`config.mk`:
```
export PLATFORM = ihp-sg13g2
export DESIGN_NAME = if_fetch_unit_flat
export DESIGN_NICKNAME = d
export VERILOG_FILES = /design/src/rtl/if_fetch_unit_if.sv /design/src/rtl/if_fetch_unit.sv /design/src/flat_wrapper.sv
export SDC_FILE = /design/constraint.sdc
export NUM_CORES = 1
export LEC_CHECK = 0
export BUFFER_PORTS_ARGS = -buffer_cell sg13g2_buf_2
export CAP_MARGIN = 30
export CELL_PAD_IN_SITES_DETAIL_PLACEMENT = 0
export CELL_PAD_IN_SITES_GLOBAL_PLACEMENT = 1
export CORE_MARGIN = 18
export CORE_UTILIZATION = 47
export CTS_BUF_LIST = sg13g2_buf_4 sg13g2_buf_8
export CTS_CLUSTER_SIZE = 8
export DETAILED_ROUTE_END_ITERATION = 6
export GPL_TIMING_DRIVEN = 0
export PLACE_DENSITY_LB_ADDON = 0.1
export REMOVE_ABC_BUFFERS = 1
export SLEW_MARGIN = 0
export SYNTH_ARGS = -nofsm -noshare
export SYNTH_HDL_FRONTEND = slang
export SYNTH_SLANG_ARGS = --single-unit
```
`constraint.sdc`:
```
create_clock -name clk -period 1.81 [get_ports clk]
set_clock_uncertainty 0.1 [all_clocks]
set_input_delay 0.0905 -clock clk [delete_from_list [all_inputs] [get_ports clk]]
set_output_delay 0.0905 -clock clk [all_outputs]
set_load 0.03 [all_outputs]
```
`src/rtl/if_fetch_unit_if.sv`:
```
// Instruction-memory request/response bus between the fetch stage and imem.
// Requests are valid/ready; responses return in order, one per accepted request.
interface if_fetch_unit_if;
    localparam int unsigned ADDR_W = 64;
    localparam int unsigned INST_W = 32;

    logic              imem_req;
    logic [ADDR_W-1:0] imem_addr;
    logic              imem_ready;
    logic              imem_rvalid;
    logic [INST_W-1:0] imem_rdata;

    modport master (
        output imem_req,
        output imem_addr,
        input  imem_ready,
        input  imem_rvalid,
        input  imem_rdata
    );

    modport slave (
        input  imem_req,
        input  imem_addr,
        output imem_ready,
        output imem_rvalid,
        output imem_rdata
    );
endinterface

```
`src/rtl/if_fetch_unit.sv`:
```
// RV64 instruction fetch stage: owns the PC, issues in-order imem requests, buffers
// responses in a small prefetch queue and presents {PC, inst} (or a bubble) to IF/ID.
module if_fetch_unit #(
    parameter logic [63:0] RESET_PC = 64'd0,
    parameter int unsigned DEPTH    = 2
) (
    input  logic                   clk,
    input  logic                   reset,
    input  logic                   PC_Write,
    input  logic                   branch_taken,
    input  logic [63:0]            branch_target,
    if_fetch_unit_if.master        imem,
    output logic [63:0]            PC_Out,
    output logic [31:0]            Inst_Out,
    output logic                   inst_valid
);

    localparam int unsigned XLEN  = 64;
    localparam int unsigned ILEN  = 32;
    localparam int unsigned PTR_W = $clog2(DEPTH);
    localparam int unsigned CNT_W = PTR_W + 1;
    localparam int unsigned SUM_W = CNT_W + 1;

    typedef struct packed {
        logic [XLEN-1:0] pc;
        logic [ILEN-1:0] inst;
    } entry_t;

    // Architectural / queue state
    logic [XLEN-1:0]  fetch_pc_q,    fetch_pc_d;
    logic [XLEN-1:0]  resp_pc_q,     resp_pc_d;
    logic [CNT_W-1:0] outstanding_q, outstanding_d;
    logic [CNT_W-1:0] drop_cnt_q,    drop_cnt_d;
    logic [CNT_W-1:0] count_q,       count_d;
    logic [PTR_W-1:0] rd_ptr_q,      rd_ptr_d;
    logic [PTR_W-1:0] wr_ptr_q,      wr_ptr_d;
    entry_t           queue_q [DEPTH];

    logic             space_ok;
    logic             accept;
    logic             dropping;
    logic             push;
    logic             pop;
    logic [XLEN-1:0]  target_aligned;
    entry_t           head;
    logic             unused_target_bits;

    assign unused_target_bits = ^branch_target[1:0];
    assign target_aligned     = {branch_target[XLEN-1:2], 2'b00};

    // Request side and handshake qualifiers. Space check ignores a same-cycle pop.
    always_comb begin
        space_ok       = (SUM_W'(outstanding_q) + SUM_W'(count_q)) < SUM_W'(DEPTH);
        imem.imem_req  = !reset && !branch_taken && space_ok;
        imem.imem_addr = fetch_pc_q;
        accept         = imem.imem_req && imem.imem_ready;
        dropping       = (drop_cnt_q != '0);
        push           = imem.imem_rvalid && !dropping && !branch_taken;
        inst_valid     = (count_q != '0);
        pop            = PC_Write && inst_valid && !branch_taken;
    end

    // Presented head; a bubble is all zeros.
    always_comb begin
        head     = queue_q[rd_ptr_q];
        PC_Out   = inst_valid ? head.pc   : '0;
        Inst_Out = inst_valid ? head.inst : '0;
    end

    // Next-state logic; a redirect flushes the queue and retargets both PCs.
    always_comb begin
        fetch_pc_d    = fetch_pc_q;
        resp_pc_d     = resp_pc_q;
        outstanding_d = outstanding_q + CNT_W'(accept) - CNT_W'(imem.imem_rvalid);
        drop_cnt_d    = drop_cnt_q;
        count_d       = count_q;
        rd_ptr_d      = rd_ptr_q;
        wr_ptr_d      = wr_ptr_q;

        if (branch_taken) begin
            fetch_pc_d = target_aligned;
            resp_pc_d  = target_aligned;
            // Every response still in flight is stale; drop_cnt is a subset of outstanding.
            drop_cnt_d = outstanding_q - CNT_W'(imem.imem_rvalid);
            count_d    = '0;
            rd_ptr_d   = '0;
            wr_ptr_d   = '0;
        end else begin
            if (accept) begin
                fetch_pc_d = fetch_pc_q + XLEN'(4);
            end
            if (imem.imem_rvalid && dropping) begin
                drop_cnt_d = drop_cnt_q - CNT_W'(1);
            end
            if (push) begin
                resp_pc_d = resp_pc_q + XLEN'(4);
                wr_ptr_d  = wr_ptr_q + PTR_W'(1);
            end
            if (pop) begin
                rd_ptr_d = rd_ptr_q + PTR_W'(1);
            end
            count_d = count_q + CNT_W'(push) - CNT_W'(pop);
        end
    end

    // Control state registers
    always_ff @(posedge clk) begin
        if (reset) begin
            fetch_pc_q    <= RESET_PC;
            resp_pc_q     <= RESET_PC;
            outstanding_q <= '0;
            drop_cnt_q    <= '0;
            count_q       <= '0;
            rd_ptr_q      <= '0;
            wr_ptr_q      <= '0;
        end else begin
            fetch_pc_q    <= fetch_pc_d;
            resp_pc_q     <= resp_pc_d;
            outstanding_q <= outstanding_d;
            drop_cnt_q    <= drop_cnt_d;
            count_q       <= count_d;
            rd_ptr_q      <= rd_ptr_d;
            wr_ptr_q      <= wr_ptr_d;
        end
    end

    // Queue storage; contents are only observed through count, so no reset needed.
    always_ff @(posedge clk) begin
        if (!reset && push) begin
            queue_q[wr_ptr_q] <= '{pc: resp_pc_q, inst: imem.imem_rdata};
        end
    end

endmodule

```
`src/flat_wrapper.sv`:
```
// flat-port wrapper written by rule: the top's interface ports become plain ports
module if_fetch_unit_flat 
#(
    parameter logic [63:0] RESET_PC = 64'd0,
    parameter int unsigned DEPTH    = 2
)
  (clk, reset, PC_Write, branch_taken, branch_target, PC_Out, Inst_Out, inst_valid, imem_imem_req, imem_imem_addr, imem_imem_ready, imem_imem_rvalid, imem_imem_rdata);
  if_fetch_unit_if imem_i ();
  input  logic clk;
  input  logic reset;
  input  logic PC_Write;
  input  logic branch_taken;
  input  logic [63:0] branch_target;
  output logic [63:0] PC_Out;
  output logic [31:0] Inst_Out;
  output logic inst_valid;
  output wire logic [$bits(imem_i.imem_req)-1:0] imem_imem_req;
  output wire logic [$bits(imem_i.imem_addr)-1:0] imem_imem_addr;
  input wire logic [$bits(imem_i.imem_ready)-1:0] imem_imem_ready;
  input wire logic [$bits(imem_i.imem_rvalid)-1:0] imem_imem_rvalid;
  input wire logic [$bits(imem_i.imem_rdata)-1:0] imem_imem_rdata;
  assign imem_imem_req = imem_i.imem_req;
  assign imem_imem_addr = imem_i.imem_addr;
  assign imem_i.imem_ready = imem_imem_ready;
  assign imem_i.imem_rvalid = imem_imem_rvalid;
  assign imem_i.imem_rdata = imem_imem_rdata;
  if_fetch_unit #(.RESET_PC(RESET_PC), .DEPTH(DEPTH)) u_core (.clk(clk), .reset(reset), .PC_Write(PC_Write), .branch_taken(branch_taken), .branch_target(branch_target), .imem(imem_i), .PC_Out(PC_Out), .Inst_Out(Inst_Out), .inst_valid(inst_valid));
endmodule
```
==> flow_summary.yaml, run 1 <==
status:
  status: "completed"
power:
  leakage_uw: 1.82
  ir_worst_vdd_uv: 9410
  powerDensity_mw_per_mm2: 450
  finalPower_uw: 17500
floorplan:
  coreArea_sq_mm: 0.0644
  die_w_microns: 291
  fp.dieH_microns: 291
  rows: 67
  ioPinCount: 264
  initial_core_util_pct: 47.4
  die_area_sq_mm: 0.0846
  tap_cells: 0
clock_network:
  cts_root_buf: "buf_8"
  h-tree-depth: 3
  clkSinkCount: 321
  clk_latency_ps: 320
  cts_buffer_depth: 3
  clk_pin_slew_ps: 30
  cts_made_buffers: 50
  cts_tree: "done"
global_route:
  grt_pass1_wl_mm: 107
  antenna_found_initial: 0
  globalRoutemetal3Util_pct: 18.6
  metal4_usage_pct: 0.112
  grt_use_total_pct: 10.9
  grt-ovfl-total: 0
  grt_pass1_vias: 14500
  grt_max_degree: 9
  metal2_usage_pct: 25.8
  top_usage_layer: "Metal2"
yosys:
  syn_inst: 1758
  netlist_area_sq_mm: 0.0305
  synthSimpleGateAreaFrac_pct: 17.0
  synth_cell_types: 33
  synth_comb_area_leader: "simple AND/OR/NAND/NOR gates"
  muxShareOfSynthArea_pct: 10.9
  yosys_warnings: 1
  synth_xor_area_share_pct: 4.23
  synth-compound-area-share_pct: 10.1
  yosysSeqAreaShare_pct: 51.5
  ys_seq_elements: 321
  avgSynthCellArea_sq_um: 17.4
layout:
  drive_gt1_share_pct: 18.2
  final_nets: 2602
  multi_input_area_sq_mm: 0.0131
  insertedDiodeCount: 0
  regArea_sq_mm: 0.0158
  n_fill_cell: 3403
  syn_to_final_growth_pct: 27.3
  final_cells: 2507
drt:
  drcViolationCount: 0
  viasPerCell: 5.60
  vias: 14000
  firstDrtPassIters: 5
  drtIter0Drc: 658
  detail_route.wl_per_cell_microns: 28.8
  antenna_left: 0
  drt_wl_total_mm: 72.1
worst_setup_path:
  worstPathRequired_ps: 1900
  path_class: "input port to flip-flop"
  r2r_setup_slack_ps: 70
  cp_slowest_cell: "dlygate4sd3_1"
  worstSetupStartpointType: "input port"
  worstPathMaxFanout: 8
  max_stage_delay_ps: 360
  cp-end-kind: "flip-flop"
  crit_chain: "dlygate4sd3_1 -> buf_2 -> nand2b_1 -> nor4_2 -> buf_8 -> and4_2 -> buf_8 -> buf_16 -> nand4_1 -> xor2_1 -> a21oi_1"
  cp.arrival_ps: 1840
  crit_top_cell: "buf_8"
sta:
  finalCritPeriodShare_pct: 96.6
  setup_viol: 0
  min_period_ps: 1750
  worstMarginPinSlew_ps: 411
  hold_violations: 0
  slew_headroom_pct: 83.6
  drv_fanout: 0
  timing.fmax_mhz: 572
  rsz0062_at_grt: "true"
  finalMaxSlewViolations: 0
placed_design:
  placed_cells: 2283
  dp_hpwl_mm: 55.7
  port_buffers: 257
  routabilityCongestion: 0.503
job:
  drv_cap: 0
hold_path:
  hold_class: "input port to flip-flop"
-- final timing paths --
path                               from                   endpoint  depth (start not counted)
setup / recovery       imem_imem_rvalid       u_core.resp_pc_q[48]                         11
hold / removal                    reset  u_core.imem.imem_addr[36]                          3
setup reg to reg   u_core.resp_pc_q[30]       u_core.resp_pc_q[48]                          8
hold reg to reg   u_core.queue_q[1][67]      u_core.queue_q[1][67]                          2
-- cell type report --
type,count,area share (%)
Inverter,30,0.429
Clock inverter,2,0.0607
Sequential cell,321,40.6
Timing Repair Buffer,591,15.8
Tie cell,325,6.07
Multi-Input combinational cell,1181,33.6
Clock buffer,57,3.46
-- routing by layer --
layer | wire [microns] | vias up
Metal5 | 7 | -
Metal2 | 36700 | 6384
Metal4 | 1630 | 2
Metal3 | 33800 | 257
Metal1 | - | 7400
-- registers in the layout (all words and copies together), names as in the netlist, named ones only --
name / count
u_core.rd_ptr_q: 1
u_core.outstanding_q: 2
u_core.wr_ptr_q: 1
u_core.drop_cnt_q: 2
u_core.resp_pc_q: 62
u_core.count_q: 2
u_core.imem.imem_addr: 62
u_core.queue_q: 188
-- cells by family after synthesis --
family          count (synthesis)
compound gates                330
xor+xnor                       89
buf+inv                       254
flops                         321
mux                           184
other cells                     2
simple gates                  578
-- layout by cell type (no fill, tap or decap), types with 29 or more instances in the layout --
cell type and instances:
xor2_1 38, nor2_1 48, a21oi_1 196, mux2_1 184, inv_1 29, nand2b_1 100, dfrbpq_1 293, tiehi 321
buf_1 162, nand2_1 193, buf_8 65, nand3_1 46, buf_2 299, nand4_1 38, o21ai_1 97, xnor2_1 51
dlygate4sd3_1 97
-- power breakdown --
group	internal, uW	switching, uW
clock	2330	1890
combinational	960	941
sequential	10900	416
total	14200	3250
-- critical path: cells and delay by family --
| kind | cells | cell delay (ps) |
|---|---|---|
| xor+xnor | 1 | 130 |
| compound gates | 1 | 80 |
| simple gates | 4 | 700 |
| buf+inv | 5 | 830 |
-- per-stage QoR --
stage          hold WS (ps)  util [%]  setup WS (ps)  TNS (ps)  cell area [sq um]
2_1_floorplan          43.2         -          -6690   -977450              31200
3_3_place_gp            171      52.0         -13650  -2361350              33500
3_5_place_dp            176      53.9          -1640   -228460              34700
4_1_cts                81.9      59.3           1.03         0              38200
5_1_grt                58.0      60.3          -64.3      -443              38900
6_report               69.6      60.3           61.6         0              38900
-- Yosys cell counts (all sizes together) --
cell type / count / area, sq um
a21o: 4 / 50.8
a21oi: 198 / 1800
a221oi: 8 / 116
a22oi: 23 / 250
and2: 25 / 227
and3: 11 / 140
and4: 19 / 276
buf: 224 / 1710
dfrbpq: 321 / 15700
inv: 30 / 163
mux2: 184 / 3340
nand2: 198 / 1440
nand2b: 100 / 907
nand3: 46 / 417
nand3b: 1 / 12.7
nand4: 38 / 414
nor2: 53 / 385
nor2b: 12 / 109
nor3: 31 / 296
nor4: 28 / 403
o21ai: 97 / 880
or2: 9 / 81.6
or3: 2 / 25.4
or4: 5 / 72.6
tiehi: 1 / 7.26
tielo: 1 / 7.26
xnor2: 51 / 740
xor2: 38 / 552
-- what timing repair did --
item	CTS	global route
hold buffers	97	0
gates resized for setup	82	72
setup endpoints to repair	319	204
pin swaps	16	29
setup buffers	31	43
endpoints found under the hold margin	194	0
Note: power is estimated with default switching activity, not from simulation.
==> inputs of run 2 (changes only) <==
CELL_PAD_IN_SITES_DETAIL_PLACEMENT = 1   (was 0)
CELL_PAD_IN_SITES_GLOBAL_PLACEMENT = 2   (was 1)
CORE_ASPECT_RATIO = 1.5   (was not set)
CORE_UTILIZATION = 40   (was 47)
==> run 2 against run 1 <==
Net effect: sequential cell count did not move; register-to-register slack got worse by 70 ps; via count rose by 0.84%; first-iteration DRC count fell by 8.1%; final cell count rose by 0.76%; wire length rose by 13%; setup slack got worse by 57 ps; critical path depth fell by 1; clock power barely moved; global-route usage fell by 0.26 points; count of clock-buffer cells in the layout did not move; critical path type is now flip-flop to flip-flop.
==> flow_summary.yaml, run 2 (same netlist as run 1, synthesis figures left out) <==
hold_path:
  hold_class: "input port to flip-flop"
power:
  p_seq_share_pct: 64.7
  switchingPower_uw: 3340
  power_frac_comb_pct: 11.2
  pwr-share-clk_pct: 24.1
  finalPower_uw: 17600
  p_sw_share_pct: 19.0
  ir_worst_vdd_uv: 5720
  powerDensity_mw_per_mm2: 450
  p_int_uw: 14200
  leakage_uw: 2.30
placed_design:
  port_buffers: 257
  dp_hpwl_mm: 62.3
  dp_slack_ps: -1930
  routabilityCongestion: 0.535
global_route:
  grt-ovfl-total: 0
  grt_pass1_wl_mm: 120
  grt_pass1_vias: 15300
  grt_max_degree: 9
  antenna_found_initial: 0
  grt_use_total_pct: 10.7
worst_setup_path:
  worstSetupStartpointType: "flip-flop"
  worstPathMaxFanout: 8
  cp-end-kind: "flip-flop"
  cp.arrival_ps: 1890
  r2r_setup_slack_ps: 4
  path_class: "flip-flop to flip-flop"
  worstPathRequired_ps: 1900
drt:
  viasPerCell: 5.61
  detail_route.wl_per_cell_microns: 32.3
  drtIter0Drc: 605
  firstDrtPassIters: 4
  antenna_left: 0
  drt_wl_total_mm: 81.6
  vias: 14200
  drcViolationCount: 0
floorplan:
  coreArea_sq_mm: 0.0757
  ioPinCount: 264
  rows: 89
  die_w_microns: 262
  fp.dieH_microns: 374
  tap_cells: 0
  die_area_sq_mm: 0.0980
  initial_core_util_pct: 40.3
layout:
  largest_register_ffs: 188
  syn_to_final_growth_pct: 27.9
  drive_gt1_share_pct: 18.7
  insertedDiodeCount: 0
  final_nets: 2621
  n_fill_cell: 5026
  top_register: "u_core.queue_q"
  final_common_cell: "tiehi"
  final_cell_mix: "tiehi, buf_2, dfrbpq_1"
sta:
  slew_headroom_pct: 82.3
  worstMarginPinSlew_ps: 443
  hold_violations: 0
  finalCritPeriodShare_pct: 99.8
  drv_fanout: 0
  timing.fmax_mhz: 554
  finalMaxSlewViolations: 0
  tns_ps: 0
  rsz0062_at_grt: "true"
  setup_ws_ps: 4.34
  min_period_ps: 1810
  setup_viol: 0
clock_network:
  clkSinkCount: 321
  clk_latency_ps: 320
  h-tree-depth: 3
  clk_pin_slew_ps: 40
  cts_made_buffers: 50
  cts_root_buf: "buf_8"
  cts_tree: "done"
  cts_buffer_depth: 3
job:
  drv_cap: 0
status:
  status: "completed"
run 2: final cells by class:
class | instances | area (sq um) | share of cell area [%]
sequential | 321 | 15800 | 40.3
multi-input combinational | 1181 | 13100 | 33.5
timing repair buffer | 610 | 6340 | 16.2
tie | 325 | 2360 | 6.04
clock buffer | 57 | 1340 | 3.44
inverter | 30 | 169 | 0.432
clock inverter | 2 | 23.6 | 0.0604
run 2: final timing paths:
| path | endpoint | depth (start not counted) | start |
|---|---|---|---|
| setup / recovery | u_core.resp_pc_q[59] | 10 | u_core.drop_cnt_q[1] |
| hold / removal | u_core.imem.imem_addr[54] | 3 | branch_taken |
| setup reg to reg | u_core.resp_pc_q[59] | 10 | u_core.drop_cnt_q[1] |
| hold reg to reg | u_core.queue_q[1][77] | 2 | u_core.queue_q[1][77] |
run 2: timing repair:
item	in CTS	in global routing
setup endpoints to repair	366	210
endpoints found under the hold margin	195	1
pin swaps	28	30
setup buffers	50	49
hold buffers	96	1
resized for setup	108	69
run 2: routing by layer:
| metal | up-vias | global-route usage (%) | wire length (microns) |
|---|---|---|---|
| Metal4 | 2 | 0 | 1110 |
| Metal1 | 7451 | - | - |
| Metal3 | 185 | 17.3 | 36600 |
| Metal2 | 6523 | 26.3 | 43800 |
| Metal5 | - | 0 | 36 |
run 2: stage by stage:
step	cells	area, sq um	utilization, %	hold slack (ps)
global route	2526	39100	51.6	21.1
floorplan	1857	31200	-	43.2
global placement	2114	33500	44.2	168
detailed placement	2281	34700	45.8	172
finish	2526	39100	51.6	16.9
CTS	2480	38400	50.7	1.84
run 2: power groups by stage:
stage,Combinational (uW),Clock (uW),Sequential (uW)
after floorplan,1250,0,11400
after global placement,1980,0,11400
after detailed placement,1750,0,11500
after CTS,1930,4310,11400
after global routing,2160,4590,11400
final,1970,4250,11400
run 2: critical path: stages (launching register included):
cell and delay [ps]:
dfrbpq_1 190, buf_1 170, nor4_2 240, buf_8 130
and4_2 220, buf_8 100, buf_1 90, buf_8 90
nand4_1 120, xor2_1 130, a21oi_1 100
==> inputs of run 3 (changes only) <==
CORE_UTILIZATION = 43   (was 40)
clock period = 2.2 ns   (was 1.81 ns; I/O delays follow)
==> run 3 against run 2 <==
Net effect: total power is 18% lower; critical path depth is 1 lower; final area decreased by 2.8%; count of clock-buffer cells in the layout unchanged; register-to-register slack better by 140 ps; sequential cell count unchanged; die area decreased by 6.2%; non-clock buffer count down 65; maximum frequency is 12% lower; critical path type unchanged; largest cell class unchanged; largest power group unchanged.
==> flow_summary.yaml, run 3 (same netlist as run 1, synthesis figures left out) <==
placed_design:
  routabilityCongestion: 0.530
  dp_hpwl_mm: 60.5
  dp_slack_ps: -1060
  place_area_sq_mm: 0.0347
  port_buffers: 257
worst_setup_path:
  r2r_setup_slack_ps: 140
  worstPathRequired_ps: 2290
  path_class: "flip-flop to flip-flop"
  worstSetupStartpoint: "u_core.imem.imem_addr[5]"
  cp-end-kind: "flip-flop"
  r2r_cells: 9
  worstPathMaxFanout: 8
  cp.arrival_ps: 2150
  worstSetupStartpointType: "flip-flop"
  crit_path_end: "u_core.imem.imem_addr[48]"
  r2r_end: "u_core.imem.imem_addr[48]"
  r2r-start: "u_core.imem.imem_addr[5]"
drt:
  viasPerCell: 5.64
  firstDrtPassIters: 5
  drcViolationCount: 0
  metal2_length_mm: 41.7
  vias: 13900
  antenna_left: 0
  drt_wl_total_mm: 78.0
  detail_route.wl_per_cell_microns: 31.7
  dr_wl_metal3_mm: 35.4
  wl_metal4_microns: 844
  drtIter0Drc: 577
hold_path:
  hold_class: "input port to flip-flop"
sta:
  min_period_ps: 2060
  drv_fanout: 0
  whs_ps: 67.5
  setup_viol: 0
  finalCritPeriodShare_pct: 93.6
  timing.fmax_mhz: 486
  setup_ws_ps: 140
  worstMarginPinSlew_ps: 458
  slew_headroom_pct: 81.7
  finalMaxSlewViolations: 0
  tns_ps: 0
  hold_violations: 0
clock_network:
  clk_pin_slew_ps: 40
  clk_latency_ps: 320
  cts_root_buf: "buf_8"
  cts_buffer_depth: 3
  clkSinkCount: 321
  cts_made_buffers: 50
  h-tree-depth: 3
  cts_tree: "done"
status:
  status: "completed"
floorplan:
  rows: 86
  initial_core_util_pct: 43.3
  fp.dieH_microns: 362
  die_w_microns: 254
  ioPinCount: 264
  die_area_sq_mm: 0.0919
  tap_cells: 0
  coreArea_sq_mm: 0.0705
global_route:
  grt-ovfl-total: 0
  grt_pass1_wl_mm: 116
  grt_use_total_pct: 11.0
  antenna_found_initial: 0
  grt_pass1_vias: 15000
  grt_max_degree: 9
layout:
  final_cell_mix: "dfrbpq_1, tiehi, buf_2"
  insertedDiodeCount: 0
  syn_to_final_growth_pct: 24.4
  drive_gt1_share_pct: 15.1
  largest_register_ffs: 188
  n_fill_cell: 4678
  final_nets: 2556
  fin_area_sq_mm: 0.0380
  top_register: "u_core.queue_q"
job:
  drv_cap: 0
power:
  leakage_uw: 2.03
  powerDensity_mw_per_mm2: 379
  finalPower_uw: 14400
  ir_worst_vdd_uv: 8570
==> run 3: cell count changes in the layout (fill, tap and decap cells not counted), sizes merged <==
cell / previous run / this run
buf: 570 / 506
dlygate4sd3: 97 / 96
==> run 3: worst min path at each step <==
stage                           from                         to  cells after the start
2_1_floorplan                  reset  u_core.imem.imem_addr[12]                      1
3_3_place_gp   u_core.queue_q[1][66]      u_core.queue_q[1][66]                      2
3_5_place_dp   u_core.queue_q[1][37]      u_core.queue_q[1][37]                      2
4_1_cts             imem_imem_rvalid       u_core.drop_cnt_q[1]                      5
5_1_grt             imem_imem_rvalid       u_core.drop_cnt_q[1]                      5
6_report            imem_imem_rvalid       u_core.drop_cnt_q[1]                      5
==> run 3: worst max-delay path, stage by stage, from the launching register on <==
cell and delay [ps]:
dfrbpq_1 240, and4_1 250, nand4_1 130, buf_4 120, buf_1 160, or4_1 330
buf_2 180, nor4_2 150, mux2_1 200, a21oi_1 70
==> run 3: layout make-up <==
cell class	instances	area (sq um)	share of cell area, %
clock buffers	57	1340	3.54
flip-flops and latches	321	15700	41.4
repair buffers	545	5420	14.3
inverters	30	165	0.435
tie cells	325	2360	6.21
multi-input cells	1181	13000	34.1
clock inverters	2	23.6	0.0621
==> run 3: stage by stage <==
step,cells,util [%]
5_1_grt,2461,53.9
3_3_place_gp,2114,47.5
2_1_floorplan,1857,-
4_1_cts,2442,53.6
3_5_place_dp,2280,49.2
6_report,2461,53.9
==> run 3: metal layers <==
layer | share of wire (%) | up-vias | GRT usage (%)
Metal3 | 45 | 130 | 17.7
Metal1 | - | 7324 | -
Metal5 | 0 | - | 0
Metal4 | 1.1 | 0 | 0.0422
Metal2 | 54 | 6438 | 27.1
==> run 3: power by group <==
group	internal [uW]	switching, uW
clock	1920	1570
combinational	769	791
sequential	9000	361
==> run 3: timing repair <==
action | 4_1_cts | 5_1_grt
hold buffers | 96 | 0
endpoints found under the hold margin | 193 | 0
setup buffers | 9 | 19
resized for setup | 22 | 17
pin swaps | 5 | 8
setup endpoints to repair | 198 | 135
